===== config.mk =====
export PLATFORM = asap7
export DESIGN_NAME = spram_arbiter_flat
export DESIGN_NICKNAME = d
export VERILOG_FILES = /design/src/rtl/spram_arbiter_if.sv /design/src/rtl/spram_arbiter.sv /design/src/flat_wrapper.sv
export SDC_FILE = /design/constraint.sdc
export NUM_CORES = 1
export LEC_CHECK = 0
export ABC_AREA = 1
export ABC_CLOCK_PERIOD_IN_PS = 260
export BUFFER_PORTS_ARGS = -buffer_cell BUFx2_ASAP7_75t_R
export CAP_MARGIN = 20
export CORE_ASPECT_RATIO = 0.5
export CORE_MARGIN = 0.5
export CORE_UTILIZATION = 35
export CORNER = TC
export CTS_BUF_LIST = BUFx8_ASAP7_75t_R
export DETAILED_ROUTE_END_ITERATION = 7
export PLACE_DENSITY = 0.83
export SETUP_SLACK_MARGIN = 10.0
export SKIP_LAST_GASP = 1
export SLEW_MARGIN = 40
export SYNTH_ARGS = -nofsm -noshare
export SYNTH_HDL_FRONTEND = slang
export SYNTH_SLANG_ARGS = --single-unit

===== constraint.sdc =====
# times in ps, capacitances in fF
create_clock -name clk -period 260 [get_ports clk]
set_clock_uncertainty 15 [all_clocks]
set_input_delay 26 -clock clk [delete_from_list [all_inputs] [get_ports clk]]
set_output_delay 26 -clock clk [all_outputs]
set_load 0.5 [all_outputs]

===== src/rtl/spram_arbiter_if.sv =====
// Requester-side and RAM-side signal bundle for the two-port single-port-RAM arbiter.
// The arbiter uses the slave modport. The requesters and the RAM use the master modport.
interface spram_arbiter_if;
  // Requester 0 (CPU)
  logic        m0_req_i;
  logic        m0_we_i;
  logic [3:0]  m0_wmask_i;
  logic [14:0] m0_addr_i;
  logic [31:0] m0_wdata_i;
  logic        m0_gnt_o;
  logic        m0_rvalid_o;
  logic [31:0] m0_rdata_o;
  // Requester 1 (DMA/video)
  logic        m1_req_i;
  logic        m1_we_i;
  logic [3:0]  m1_wmask_i;
  logic [14:0] m1_addr_i;
  logic [31:0] m1_wdata_i;
  logic        m1_gnt_o;
  logic        m1_rvalid_o;
  logic [31:0] m1_rdata_o;
  // RAM side
  logic        ram_sel_o;
  logic        ram_wr_en_o;
  logic [3:0]  ram_wr_mask_o;
  logic [14:0] ram_address_o;
  logic [31:0] ram_data_o;
  logic [31:0] ram_data_i;

  modport slave (
    input  m0_req_i, m0_we_i, m0_wmask_i, m0_addr_i, m0_wdata_i,
    output m0_gnt_o, m0_rvalid_o, m0_rdata_o,
    input  m1_req_i, m1_we_i, m1_wmask_i, m1_addr_i, m1_wdata_i,
    output m1_gnt_o, m1_rvalid_o, m1_rdata_o,
    output ram_sel_o, ram_wr_en_o, ram_wr_mask_o, ram_address_o, ram_data_o,
    input  ram_data_i
  );

  modport master (
    output m0_req_i, m0_we_i, m0_wmask_i, m0_addr_i, m0_wdata_i,
    input  m0_gnt_o, m0_rvalid_o, m0_rdata_o,
    output m1_req_i, m1_we_i, m1_wmask_i, m1_addr_i, m1_wdata_i,
    input  m1_gnt_o, m1_rvalid_o, m1_rdata_o,
    input  ram_sel_o, ram_wr_en_o, ram_wr_mask_o, ram_address_o, ram_data_o,
    output ram_data_i
  );
endinterface


===== src/rtl/spram_arbiter.sv =====
// Two-requester arbiter in front of a 32-bit x 32K-word single-port RAM.
// It grants at most one access per cycle. A granted read returns its data to the
// owning port one cycle later, taken from the RAM's registered read data.
module spram_arbiter #(
  parameter int unsigned RR_EN    = 1,
  parameter int unsigned MAX_WAIT = 8
) (
  input  logic           clk,
  input  logic           reset_n_i,
  spram_arbiter_if.slave bus
);

  localparam logic [7:0] WAIT_LIM = 8'(MAX_WAIT);

  logic       last_gnt_q, last_gnt_d;   // 1 = m1 won the last granted access
  logic       rd_pend_q,  rd_pend_d;
  logic       rd_owner_q, rd_owner_d;   // 1 = pending read belongs to m1
  logic [7:0] wait_cnt_q, wait_cnt_d;

  logic        tie_m1;
  logic        win_m1;
  logic        gnt0, gnt1, any_gnt;
  logic        win_we;
  logic [3:0]  win_mask;
  logic [14:0] win_addr;
  logic [31:0] win_wdata;

  // Choose the winner among the active requests and steer its command to the RAM.
  always_comb begin
    if (RR_EN != 0) tie_m1 = ~last_gnt_q;
    else            tie_m1 = (wait_cnt_q == WAIT_LIM);
    win_m1  = bus.m1_req_i & (~bus.m0_req_i | tie_m1);
    gnt0    = reset_n_i & bus.m0_req_i & ~win_m1;
    gnt1    = reset_n_i & win_m1;
    any_gnt = gnt0 | gnt1;

    win_we    = win_m1 ? bus.m1_we_i    : bus.m0_we_i;
    win_mask  = win_m1 ? bus.m1_wmask_i : bus.m0_wmask_i;
    win_addr  = win_m1 ? bus.m1_addr_i  : bus.m0_addr_i;
    win_wdata = win_m1 ? bus.m1_wdata_i : bus.m0_wdata_i;

    bus.m0_gnt_o      = gnt0;
    bus.m1_gnt_o      = gnt1;
    bus.ram_sel_o     = any_gnt;
    bus.ram_wr_en_o   = any_gnt & win_we;
    bus.ram_wr_mask_o = any_gnt ? win_mask  : '0;
    bus.ram_address_o = any_gnt ? win_addr  : '0;
    bus.ram_data_o    = any_gnt ? win_wdata : '0;
  end

  // Compute the next arbitration state and the next read-tag state.
  always_comb begin
    last_gnt_d = any_gnt ? win_m1 : last_gnt_q;
    rd_pend_d  = any_gnt & ~win_we;
    rd_owner_d = any_gnt ? win_m1 : rd_owner_q;
    wait_cnt_d = '0;
    if (RR_EN == 0 && bus.m1_req_i && !gnt1) begin
      wait_cnt_d = (wait_cnt_q == WAIT_LIM) ? WAIT_LIM : wait_cnt_q + 8'd1;
    end
  end

  // Register the state. Reset leaves m0 as the winner of the first tie.
  always_ff @(posedge clk or negedge reset_n_i) begin
    if (!reset_n_i) begin
      last_gnt_q <= 1'b1;
      rd_pend_q  <= 1'b0;
      rd_owner_q <= 1'b0;
      wait_cnt_q <= '0;
    end else begin
      last_gnt_q <= last_gnt_d;
      rd_pend_q  <= rd_pend_d;
      rd_owner_q <= rd_owner_d;
      wait_cnt_q <= wait_cnt_d;
    end
  end

  // Return read data: both ports see the RAM data, and only the owner gets rvalid.
  always_comb begin
    bus.m0_rvalid_o = rd_pend_q & ~rd_owner_q;
    bus.m1_rvalid_o = rd_pend_q &  rd_owner_q;
    bus.m0_rdata_o  = reset_n_i ? bus.ram_data_i : '0;
    bus.m1_rdata_o  = reset_n_i ? bus.ram_data_i : '0;
  end

endmodule


===== src/flat_wrapper.sv =====
// flat-port wrapper written by rule: the top's interface ports become plain ports
module spram_arbiter_flat 
#(
  parameter int unsigned RR_EN    = 1,
  parameter int unsigned MAX_WAIT = 8
)
  (clk, reset_n_i, bus_m0_req_i, bus_m0_we_i, bus_m0_wmask_i, bus_m0_addr_i, bus_m0_wdata_i, bus_m0_gnt_o, bus_m0_rvalid_o, bus_m0_rdata_o, bus_m1_req_i, bus_m1_we_i, bus_m1_wmask_i, bus_m1_addr_i, bus_m1_wdata_i, bus_m1_gnt_o, bus_m1_rvalid_o, bus_m1_rdata_o, bus_ram_sel_o, bus_ram_wr_en_o, bus_ram_wr_mask_o, bus_ram_address_o, bus_ram_data_o, bus_ram_data_i);
  spram_arbiter_if bus_i ();
  input  logic clk;
  input  logic reset_n_i;
  input wire logic [$bits(bus_i.m0_req_i)-1:0] bus_m0_req_i;
  input wire logic [$bits(bus_i.m0_we_i)-1:0] bus_m0_we_i;
  input wire logic [$bits(bus_i.m0_wmask_i)-1:0] bus_m0_wmask_i;
  input wire logic [$bits(bus_i.m0_addr_i)-1:0] bus_m0_addr_i;
  input wire logic [$bits(bus_i.m0_wdata_i)-1:0] bus_m0_wdata_i;
  output wire logic [$bits(bus_i.m0_gnt_o)-1:0] bus_m0_gnt_o;
  output wire logic [$bits(bus_i.m0_rvalid_o)-1:0] bus_m0_rvalid_o;
  output wire logic [$bits(bus_i.m0_rdata_o)-1:0] bus_m0_rdata_o;
  input wire logic [$bits(bus_i.m1_req_i)-1:0] bus_m1_req_i;
  input wire logic [$bits(bus_i.m1_we_i)-1:0] bus_m1_we_i;
  input wire logic [$bits(bus_i.m1_wmask_i)-1:0] bus_m1_wmask_i;
  input wire logic [$bits(bus_i.m1_addr_i)-1:0] bus_m1_addr_i;
  input wire logic [$bits(bus_i.m1_wdata_i)-1:0] bus_m1_wdata_i;
  output wire logic [$bits(bus_i.m1_gnt_o)-1:0] bus_m1_gnt_o;
  output wire logic [$bits(bus_i.m1_rvalid_o)-1:0] bus_m1_rvalid_o;
  output wire logic [$bits(bus_i.m1_rdata_o)-1:0] bus_m1_rdata_o;
  output wire logic [$bits(bus_i.ram_sel_o)-1:0] bus_ram_sel_o;
  output wire logic [$bits(bus_i.ram_wr_en_o)-1:0] bus_ram_wr_en_o;
  output wire logic [$bits(bus_i.ram_wr_mask_o)-1:0] bus_ram_wr_mask_o;
  output wire logic [$bits(bus_i.ram_address_o)-1:0] bus_ram_address_o;
  output wire logic [$bits(bus_i.ram_data_o)-1:0] bus_ram_data_o;
  input wire logic [$bits(bus_i.ram_data_i)-1:0] bus_ram_data_i;
  assign bus_i.m0_req_i = bus_m0_req_i;
  assign bus_i.m0_we_i = bus_m0_we_i;
  assign bus_i.m0_wmask_i = bus_m0_wmask_i;
  assign bus_i.m0_addr_i = bus_m0_addr_i;
  assign bus_i.m0_wdata_i = bus_m0_wdata_i;
  assign bus_m0_gnt_o = bus_i.m0_gnt_o;
  assign bus_m0_rvalid_o = bus_i.m0_rvalid_o;
  assign bus_m0_rdata_o = bus_i.m0_rdata_o;
  assign bus_i.m1_req_i = bus_m1_req_i;
  assign bus_i.m1_we_i = bus_m1_we_i;
  assign bus_i.m1_wmask_i = bus_m1_wmask_i;
  assign bus_i.m1_addr_i = bus_m1_addr_i;
  assign bus_i.m1_wdata_i = bus_m1_wdata_i;
  assign bus_m1_gnt_o = bus_i.m1_gnt_o;
  assign bus_m1_rvalid_o = bus_i.m1_rvalid_o;
  assign bus_m1_rdata_o = bus_i.m1_rdata_o;
  assign bus_ram_sel_o = bus_i.ram_sel_o;
  assign bus_ram_wr_en_o = bus_i.ram_wr_en_o;
  assign bus_ram_wr_mask_o = bus_i.ram_wr_mask_o;
  assign bus_ram_address_o = bus_i.ram_address_o;
  assign bus_ram_data_o = bus_i.ram_data_o;
  assign bus_i.ram_data_i = bus_ram_data_i;
  spram_arbiter #(.RR_EN(RR_EN), .MAX_WAIT(MAX_WAIT)) u_core (.clk(clk), .reset_n_i(reset_n_i), .bus(bus_i));
endmodule

==> impl_metrics.tcl, run 1 <==
set metrics [dict create \
    status "finished, violations left" \
    drive_above_1_share_pct 66.1 \
    num-fill-cells 409 \
    area_growth_syn_to_layout_pct 82.7 \
    layout_setup_ws_ps -28.5 \
    syn_inst 263 \
    row_count 22 \
    synth_area_um2 25.9 \
    nets 646 \
    fp.coreArea_um2 71.9 \
    htreeDepth 1 \
    seqPwrFrac_pct 5.2 \
    cts_tree "done" \
    drv_cap 0 \
    p_comb_share_pct 77.0 \
    fp.dieH_um 7.09 \
    r2r-end "u_core.last_gnt_q" \
    crit_path_end_kind "output pin" \
    insertion_delay_ps 41 \
    n_antenna_cell 0 \
    vias 3307 \
    violations "negative setup slack" \
    min_path_type "primary input to async pin" \
    cts_buffers 3 \
    synth_top_cell_by_area "NAND2x1" \
    wl_um 957 \
    period_share_pct 111 \
    netlist_top_cells_area "NAND2x1 35%, AOI21x1 24%, BUFx2 11%, AND2x2 11%, BUFx12f 6.1%" \
    p_leak_nw 44.4 \
    final-max-slew-violation-count 0 \
    grt_start_max_net_pins 36 \
    p_switching_w 0.000108 \
    r2r_slack_ps 32 \
    ioPinCount 261 \
    start_util_pct 36.1 \
    pre_cts_ws_ps 11.7 \
    initialDrtViolationCount 45 \
    relSlewSlack_pct 77.4 \
    power_frac_clock_pct 17.7 \
    ant_nets 0 \
    drt_pass1_iterations 2 \
    period_minus_slack_ps 288 \
    r2r_cells 7 \
    p_per_area_nw_per_um2 5900 \
    avgSynthCellArea_um2 0.0986 \
    startpoint_type "flip-flop" \
    max_freq_ghz 3.47 \
    grt.total_usage_pct 12.0 \
    r2r-start "u_core.last_gnt_q" \
    swShare_pct 38.7 \
    clkSlewWorstSetupHoldPaths_ps 9 \
    post_drt_wl_per_cell_um 1.74 \
    avgViaCountPerCell 6.02 \
    cts_buffer_depth 2 \
    ys_warn_count 1 \
    synth_cell_types 15 \
    synth-seq-cells 3 \
    rsz0062_at_grt "true" \
    worstPathArrival_ps 247 \
    p_int_w 0.000171 \
    die_area_um2 93.4 \
    stdcell_count 549 \
    die_w_um 13.2 \
    clock_sinks 3 \
    critPathKind "flip-flop to output pin" \
    required_ps 219 \
    grt_pass1_vias 3358 \
    ir_drop_mv 2.27 \
    overflow 0 \
    dpl.hpwl_um 734 \
    yosys.area.top_type_share_pct 35.4 \
    place.gp.congestion 0.529 \
    setup_tns_ps -1301 \
    stdcell_area_um2 47.4 \
    dp.cells 526 \
    finalSetupViolations 55 \
    drc 0 \
    placed_area_um2 42.2 \
    finalHoldViolCount 0 \
    portBuffers 260 \
    tightestPinTransition_ps 72.4 \
    root_buffer "BUFx8" \
    grt_pass1_wl_um 1450 \
    ys_seq_area_share_pct 4.38 \
    power_w 0.000279 \
    path_max_fanout 9 \
]
[cells by family (layout without fill, tap and decap cells)]
group / after synthesis / count (layout) / share of synthesized area (%)
compound gates: 57 / 57 / 25.4
buf+inv: 59 / 299 / 21.6
flops: 3 / 3 / 4.38
other cells: 1 / 3 / 0.169
simple gates: 143 / 143 / 48.5
[metrics by stage]
| step | hold WS, ps | utilization (%) |
|---|---|---|
| final | 0.167 | 66.0 |
| after global routing | 1.01 | 66.0 |
| after CTS | 0.0967 | 64.9 |
| after detailed placement | 9.05 | 58.7 |
| after global placement | 8.31 | 58.7 |
| after floorplan | -15.7 | - |
[state kept, by name (all words and copies together), names as in the netlist]
name	flops
u_core.rd_owner_q	1
u_core.last_gnt_q	1
u_core.rd_pend_q	1
[power groups by stage]
stage,Clock [W],Sequential (W),Combinational (W)
after floorplan,0,0.0000148,0.000109
after global placement,0,0.0000148,0.000175
after detailed placement,0,0.0000149,0.000177
after CTS,0.0000489,0.0000146,0.000210
after global routing,0.0000512,0.0000147,0.000225
final,0.0000495,0.0000146,0.000215
[cell usage in the layout (no fill, tap or decap)]
cell type    netlist  layout
BUFx2             40     257
AOI21x1           54      54
INVx1              4       5
DFFASRHQNx1        3       3
BUFx6f             2       8
AO21x1             2       2
BUFx16f            0       1
AND2x2            33      33
OAI21x1            1       1
NAND2x1          105     100
NAND2x2            0       5
NOR2x1             4       3
BUFx3              0       9
TIEHIx1            1       3
NOR2x2             1       2
INVx2              3       3
BUFx12f            6      13
BUFx8              0       3
[area by class of cell]
class,instances,area [µm²],area share [%]
clock buffer,3,0.525,1.11
sequential,3,1.14,2.40
timing repair buffer,288,24.4,51.5
inverter,7,0.350,0.738
tie,3,0.131,0.277
clock inverter,1,0.0437,0.0923
tap,44,1.28,2.71
multi-input combinational,200,19.5,41.2
[worst max path at each step]
stage | startpoint | endpoint | depth (start not counted)
after detailed placement | u_core.last_gnt_q | bus_ram_wr_mask_o[2] | 6
after floorplan | u_core.last_gnt_q | bus_ram_address_o[10] | 7
after global routing | u_core.last_gnt_q | bus_ram_data_o[28] | 7
final | u_core.last_gnt_q | bus_ram_address_o[2] | 7
after CTS | u_core.last_gnt_q | bus_ram_address_o[13] | 7
after global placement | u_core.last_gnt_q | bus_ram_wr_mask_o[2] | 6
[synthesized netlist by cell type]
cell type    number
BUFx4f            4
NAND2x1         105
AOI21x1          54
TIEHIx1           1
NOR2x2            1
BUFx2            40
OAI21x1           1
AND2x2           33
DFFASRHQNx1       3
BUFx6f            2
INVx2             3
BUFx12f           6
NOR2x1            4
INVx1             4
AO21x1            2
[critical path: stages (launching register included)]
cell         delay (ps)
DFFASRHQNx1          64
BUFx3                26
OAI21x1              17
BUFx6f               27
BUFx6f               27
NAND2x1              13
AOI21x1              12
BUFx2                19
[layer usage]
| metal | global-route usage (%) | wire (µm) |
|---|---|---|
| M7 | 0 | 0 |
| M6 | 0 | 0 |
| M5 | 8.88 | 133 |
| M4 | 3.58 | 95 |
| M3 | 20.8 | 388 |
| M2 | 26.0 | 340 |
[repair_timing]
item,4_1_cts,5_1_grt
endpoints found under the hold margin,1,0
gates cloned,10,1
resized for setup,48,9
hold buffers,2,0
setup buffers,6,0
setup endpoints to repair,55,55
pin swaps,3,1
(Power assumes the default switching activity.)
==> run 2, diff against run 1 <==
Settings changed: MAX_ROUTING_LAYER from default to M5.
==> run 2 against run 1 <==
Compared with the run above:
- the flow finishes with violations (negative hold slack, negative setup slack)
- routed wire length is 0.84% lower
- fmax rose by 0.90%
- sequential power about the same
- worst setup slack improved by 2.6 ps
- global-route usage rose by 3.4 points
- design area grew 1.7%
- largest power group unchanged
==> impl_metrics.tcl, run 2 (same netlist as run 1, synthesis figures left out) <==
set metrics [dict create \
    cts_tree "done" \
    finalSetupViolations 55 \
    rsz0062_at_grt "true" \
    start_util_pct 36.1 \
    nets 645 \
    place.gp.congestion 0.585 \
    cts_buffer_depth 2 \
    clock_sinks 3 \
    final-max-slew-violation-count 0 \
    overflow 0 \
    clkSlewWorstSetupHoldPaths_ps 9 \
    seqPwrFrac_pct 5.2 \
    largestRegisters "u_core.last_gnt_q: 1 flops, u_core.rd_owner_q: 1 flops, u_core.rd_pend_q: 1 flops" \
    min_path_type "primary input to async pin" \
    power_w 0.000282 \
    cp_slowest_stage_delay_ps 64 \
    p_comb_share_pct 77.5 \
    finalHoldViolCount 1 \
    crit_chain "BUFx3 -> OAI21x1 -> BUFx6f -> BUFx6f -> NAND2x1 -> AOI21x1 -> BUFx2" \
    period_share_pct 110 \
    layout_common_cells "261 x BUFx2, 75 x NAND2x1, 54 x AOI21x1, 33 x AND2x2, 30 x NAND2x2" \
    relSlewSlack_pct 78.1 \
    vias 3243 \
    r2r_cells 7 \
    stdcell_count 548 \
    drive_above_1_share_pct 71.0 \
    critPathKind "flip-flop to output pin" \
    violations "negative hold slack, negative setup slack" \
    drt_pass1_iterations 2 \
    cp_common_cell "BUFx6f" \
    dr_wl_m4_um 86 \
    ir_drop_mv 2.42 \
    post_drt_wl_per_cell_um 1.73 \
    row_count 22 \
    tightestPinTransition_ps 70.2 \
    cts_buffers 3 \
    initialDrtViolationCount 35 \
    p_leak_nw 44.6 \
    ant_nets 0 \
    num-fill-cells 405 \
    dp.cells 525 \
    fp.dieH_um 7.09 \
    grt_pass1_wl_um 1460 \
    fp.coreArea_um2 71.9 \
    avgViaCountPerCell 5.92 \
    path_max_fanout 9 \
    p_int_w 0.000169 \
    r2r-start "u_core.last_gnt_q" \
    wl_um 949 \
    r2r_slack_ps 40 \
    m2_length_um 336 \
    drv_cap 0 \
    drc 0 \
    power_frac_clock_pct 17.3 \
    die_w_um 13.2 \
    grt_pass1_vias 3310 \
    grt_start_max_net_pins 36 \
    worstPathArrival_ps 245 \
    top_layer_used "M5" \
    n_antenna_cell 0 \
    die_area_um2 93.4 \
    portBuffers 260 \
    insertion_delay_ps 40 \
    p_per_area_nw_per_um2 5850 \
    required_ps 219 \
    swShare_pct 39.9 \
    crit_path_end_kind "output pin" \
    grt.total_usage_pct 15.4 \
    area_growth_syn_to_layout_pct 85.9 \
    r2r-end "u_core.rd_pend_q" \
    status "finished, violations left" \
    p_switching_w 0.000112 \
    root_buffer "BUFx8" \
    crit_slowest_cell "DFFASRHQNx1" \
    period_minus_slack_ps 286 \
    dr_wl_m3_um 368 \
    layout_commonest_cell "BUFx2" \
    htreeDepth 1 \
    dpl.hpwl_um 720 \
    startpoint_type "flip-flop" \
    layout_setup_ws_ps -25.9 \
    max_freq_ghz 3.50 \
    ioPinCount 261 \
    whs_ps -0.796 \
]
## run 2: worst max-delay path: cells and delay by family (launching register included)
family          cells  cell delay [ps]
flops               1               64
buf+inv             4               96
simple gates        1               13
compound gates      2               27
## run 2: repair_timing
item | 4_1_cts | 5_1_grt
setup buffers | 4 | 3
gates cloned | 11 | 1
pin swaps | 3 | 5
hold buffers | 2 | 0
resized for setup | 49 | 26
endpoints found under the hold margin | 1 | 0
endpoints found under the setup margin | 55 | 55
## run 2: metrics by stage
stage | util, % | hold WS (ps) | worst slack (ps) | area [µm²] | TNS, ps
5_1_grt | 67.1 | 2.09 | -30.7 | 48.2 | -1479
6_report | 67.1 | -0.796 | -25.9 | 48.2 | -1167
2_1_floorplan | - | -15.7 | 34.1 | 26.0 | 0
3_3_place_gp | 58.7 | 7.74 | 14.0 | 42.2 | 0
3_5_place_dp | 58.7 | 8.69 | 11.8 | 42.2 | 0
4_1_cts | 64.8 | 0.0504 | -19.8 | 46.6 | -894
## run 2: layer usage
metal / vias up / global-route usage (%)
M7: - / -
M6: 0 / -
M3: 316 / 19.6
M4: 210 / 3.16
M1: 1264 / -
M2: 1453 / 25.7
M5: 0 / 10.5
## run 2: area by class of cell
cell class	instances	area, µm²	share of cell area, %
well taps	44	1.28	2.66
flip-flops and latches	3	1.14	2.36
inverters	7	0.350	0.726
tie cells	3	0.131	0.272
clock buffers	3	0.525	1.09
multi-input cells	200	21.0	43.5
repair buffers	287	23.8	49.3
clock inverters	1	0.0437	0.0907
## run 2: worst max path at each step
stage | from | endpoint | slack, ps | cells past startpoint
floorplan | u_core.last_gnt_q | bus_ram_address_o[10] | 34 | 7
finish | u_core.last_gnt_q | bus_ram_data_o[20] | -26 | 7
global route | u_core.last_gnt_q | bus_ram_data_o[20] | -31 | 7
CTS | u_core.last_gnt_q | bus_ram_wr_en_o | -20 | 7
global placement | u_core.last_gnt_q | bus_ram_wr_en_o | 14 | 6
detailed placement | u_core.last_gnt_q | bus_ram_wr_en_o | 12 | 6
## run 2: power by group through the flow
stage / clock (W) / combinational (W) / sequential (W)
2_1_floorplan: 0 / 0.000109 / 0.0000148
3_3_place_gp: 0 / 0.000175 / 0.0000148
3_5_place_dp: 0 / 0.000176 / 0.0000149
4_1_cts: 0.0000486 / 0.000208 / 0.0000146
5_1_grt: 0.0000497 / 0.000228 / 0.0000148
6_report: 0.0000489 / 0.000218 / 0.0000146
==> run 3, diff against run 2 <==
Settings changed: ABC_AREA 1 to default, CORE_UTILIZATION 35 to 32, PLACE_DENSITY 0.83 to 0.85.
==> run 3 against run 2 <==
Compared with the run above:
- cell count decreased by 12%
- hold slack improved by 2.8 ps
- the flow finishes with violations (negative setup slack)
- clock power is 2% lower
==> impl_metrics.tcl, run 3 <==
set metrics [dict create \
    status "finished, violations left" \
    violations "negative setup slack" \
    grt.total_usage_pct 15.0 \
    synth_cell_types 17 \
    p_leak_nw 38.8 \
    setup_tns_ps -361 \
    synth_area_um2 20.8 \
    power_frac_clock_pct 21.0 \
    ys_seq_area_share_pct 5.47 \
    overflow 0 \
    grt_pass1_vias 2894 \
    ant_nets 0 \
    required_ps 219 \
    pre_cts_ws_ps 14.6 \
    path_max_fanout 6 \
    synth_comb_area_leader "simple AND/OR/NAND/NOR gates" \
    stdcell_count 484 \
    initialDrtViolationCount 36 \
    dp.cells 467 \
    syn_inst 215 \
    synth-seq-cells 3 \
    wl_um 899 \
    num-fill-cells 359 \
    place.gp.congestion 0.665 \
    insertion_delay_ps 40 \
    area_growth_syn_to_layout_pct 91.9 \
    rsz0062_at_grt "true" \
    start_util_pct 33.9 \
    final-max-slew-violation-count 0 \
    drc 0 \
    crit_path_end_kind "output pin" \
    clkSlewWorstSetupHoldPaths_ps 9 \
    ir_drop_mv 3.11 \
    cts_buffer_depth 2 \
    drive_above_1_share_pct 84.0 \
    avgViaCountPerCell 6.59 \
    nets 585 \
    synthArstFlopShare_pct 100 \
    cts_tree "done" \
    synth_top_cell_by_area "AND2x2" \
    max_freq_ghz 3.71 \
    p_comb_share_pct 72.3 \
    finalSetupViolations 52 \
    p_int_w 0.000157 \
    ioPinCount 261 \
    root_buffer "BUFx8" \
    n_antenna_cell 0 \
    finish.utilization_pct 65.1 \
    grt_start_max_net_pins 43 \
    drv_cap 0 \
    clock_sinks 3 \
    relSlewSlack_pct 81.0 \
    post_drt_wl_per_cell_um 1.86 \
    critPathKind "flip-flop to output pin" \
    use_m3_pct 19.2 \
    synth-simple-area-share_pct 39.0 \
    portBuffers 260 \
    dpl.hpwl_um 695 \
    fp.coreArea_um2 61.2 \
    cts_buffers 3 \
    largestRegisters "u_core.last_gnt_q: 1 flops, u_core.rd_owner_q: 1 flops, u_core.rd_pend_q: 1 flops" \
    htreeDepth 1 \
    min_path_type "primary input to flip-flop" \
    dr_wl_m4_um 126 \
    netlist_top_cells_area "AND2x2 36%, AO32x1 30%, BUFx2 16%, DFFASRHQNx1 5.5%, BUFx6f 3.5%" \
    drt_pass1_iterations 4 \
    yosys.area.top_type_share_pct 36.2 \
    synth_common_cells "86 x AND2x2, 53 x AO32x1, 47 x BUFx2" \
    worstPathArrival_ps 228 \
    die_w_um 12.4 \
    row_count 20 \
    synth-xor-area-share_pct 0 \
    ys_warn_count 1 \
    avgSynthCellArea_um2 0.0966 \
    die_area_um2 83.0 \
    grt_use_m2_pct 22.3 \
    synth_compound_area_share_pct 32.3 \
    dr_wl_m3_um 341 \
    layout_common_cells "242 x BUFx2, 87 x AND2x2, 53 x AO32x1, 24 x BUFx3, 5 x BUFx6f" \
    startpoint "u_core.last_gnt_q" \
    synth_ff_type "DFFASRHQNx1" \
    period_share_pct 104 \
    finalHoldViolCount 0 \
    r2r-start "u_core.last_gnt_q" \
    whs_ps 1.96 \
    seqPwrFrac_pct 6.7 \
    p_switching_w 0.0000702 \
    period_minus_slack_ps 269 \
    layout_setup_ws_ps -9.34 \
    synth_fa_ha_area_share_pct 0 \
    tightestPinTransition_ps 60.9 \
    synthMostInstantiatedCell "AND2x2" \
    grt_use_m4_pct 6.10 \
    fp.dieH_um 6.70 \
    busiest_layer "M2" \
    startpoint_type "flip-flop" \
    p_per_area_nw_per_um2 5700 \
    grt_pass1_wl_um 1240 \
    worstHoldStart "bus_m0_we_i" \
    layout_commonest_cell "BUFx2" \
    swShare_pct 30.9 \
    m2_length_um 276 \
    vias 3189 \
]
## run 3: final timing paths
path	endpoint	slack, ps	cells past startpoint
min	u_core.rd_pend_q	2	3
min reg2reg	u_core.rd_owner_q	49	1
max reg2reg	u_core.rd_pend_q	58	4
max	bus_ram_data_o[1]	-9	5
max in group asynchronous	u_core.last_gnt_q	178	2
min in group asynchronous	u_core.rd_owner_q	5	2
## run 3: kinds of logic (layout without fill, tap and decap cells)
kind of cell | Yosys count | after routing
AND/OR/NAND/NOR | 92 | 99
flip-flops | 3 | 3
other | 1 | 3
AO/OA/AOI/OAI | 58 | 58
buffers and inverters | 61 | 281
## run 3: routing by layer
metal | part of all wire (%) | vias to the layer above
M1 | - | 1209
M2 | 31 | 1419
M3 | 38 | 372
M4 | 14 | 189
M5 | 17 | 0
M6 | 0 | 0
M7 | 0 | -
## run 3: per-stage QoR
stage           power, W  cell area, µm²
2_1_floorplan  0.0000958            20.9
3_3_place_gp    0.000161            37.3
3_5_place_dp    0.000161            37.3
4_1_cts         0.000215            38.5
5_1_grt         0.000236            39.9
6_report        0.000227            39.9
## run 3: timing repair
item,CTS,global route
setup buffers,0,2
hold buffers,3,0
setup endpoints to repair,53,53
endpoints found under the hold margin,3,0
resized for setup,6,21
gates cloned,1,7
pin swaps,2,22
## run 3: power groups by stage
stage / registers (W) / logic [W] / clock network (W)
final: 0.0000153 / 0.000164 / 0.0000477
after global placement: 0.0000157 / 0.000145 / 0
after floorplan: 0.0000155 / 0.0000803 / 0
after CTS: 0.0000159 / 0.000151 / 0.0000480
after global routing: 0.0000154 / 0.000172 / 0.0000489
after detailed placement: 0.0000157 / 0.000146 / 0
## run 3: worst max-delay path, cell delays in order (launching register included)
cell and delay [ps]:
DFFASRHQNx1 60, BUFx3 28, NAND2x2 21, AND2x2 32, AO32x1 26, BUFx2 19
## run 3: area by class of cell
| class | instances | area, µm² | share of cell area [%] |
|---|---|---|---|
| repair buffers | 273 | 20.8 | 52.3 |
| multi-input cells | 157 | 15.8 | 39.7 |
| well taps | 40 | 1.17 | 2.93 |
| flip-flops and latches | 3 | 1.14 | 2.85 |
| clock buffers | 3 | 0.525 | 1.32 |
| inverters | 4 | 0.190 | 0.475 |
| tie cells | 3 | 0.131 | 0.329 |
| clock inverters | 1 | 0.0437 | 0.110 |
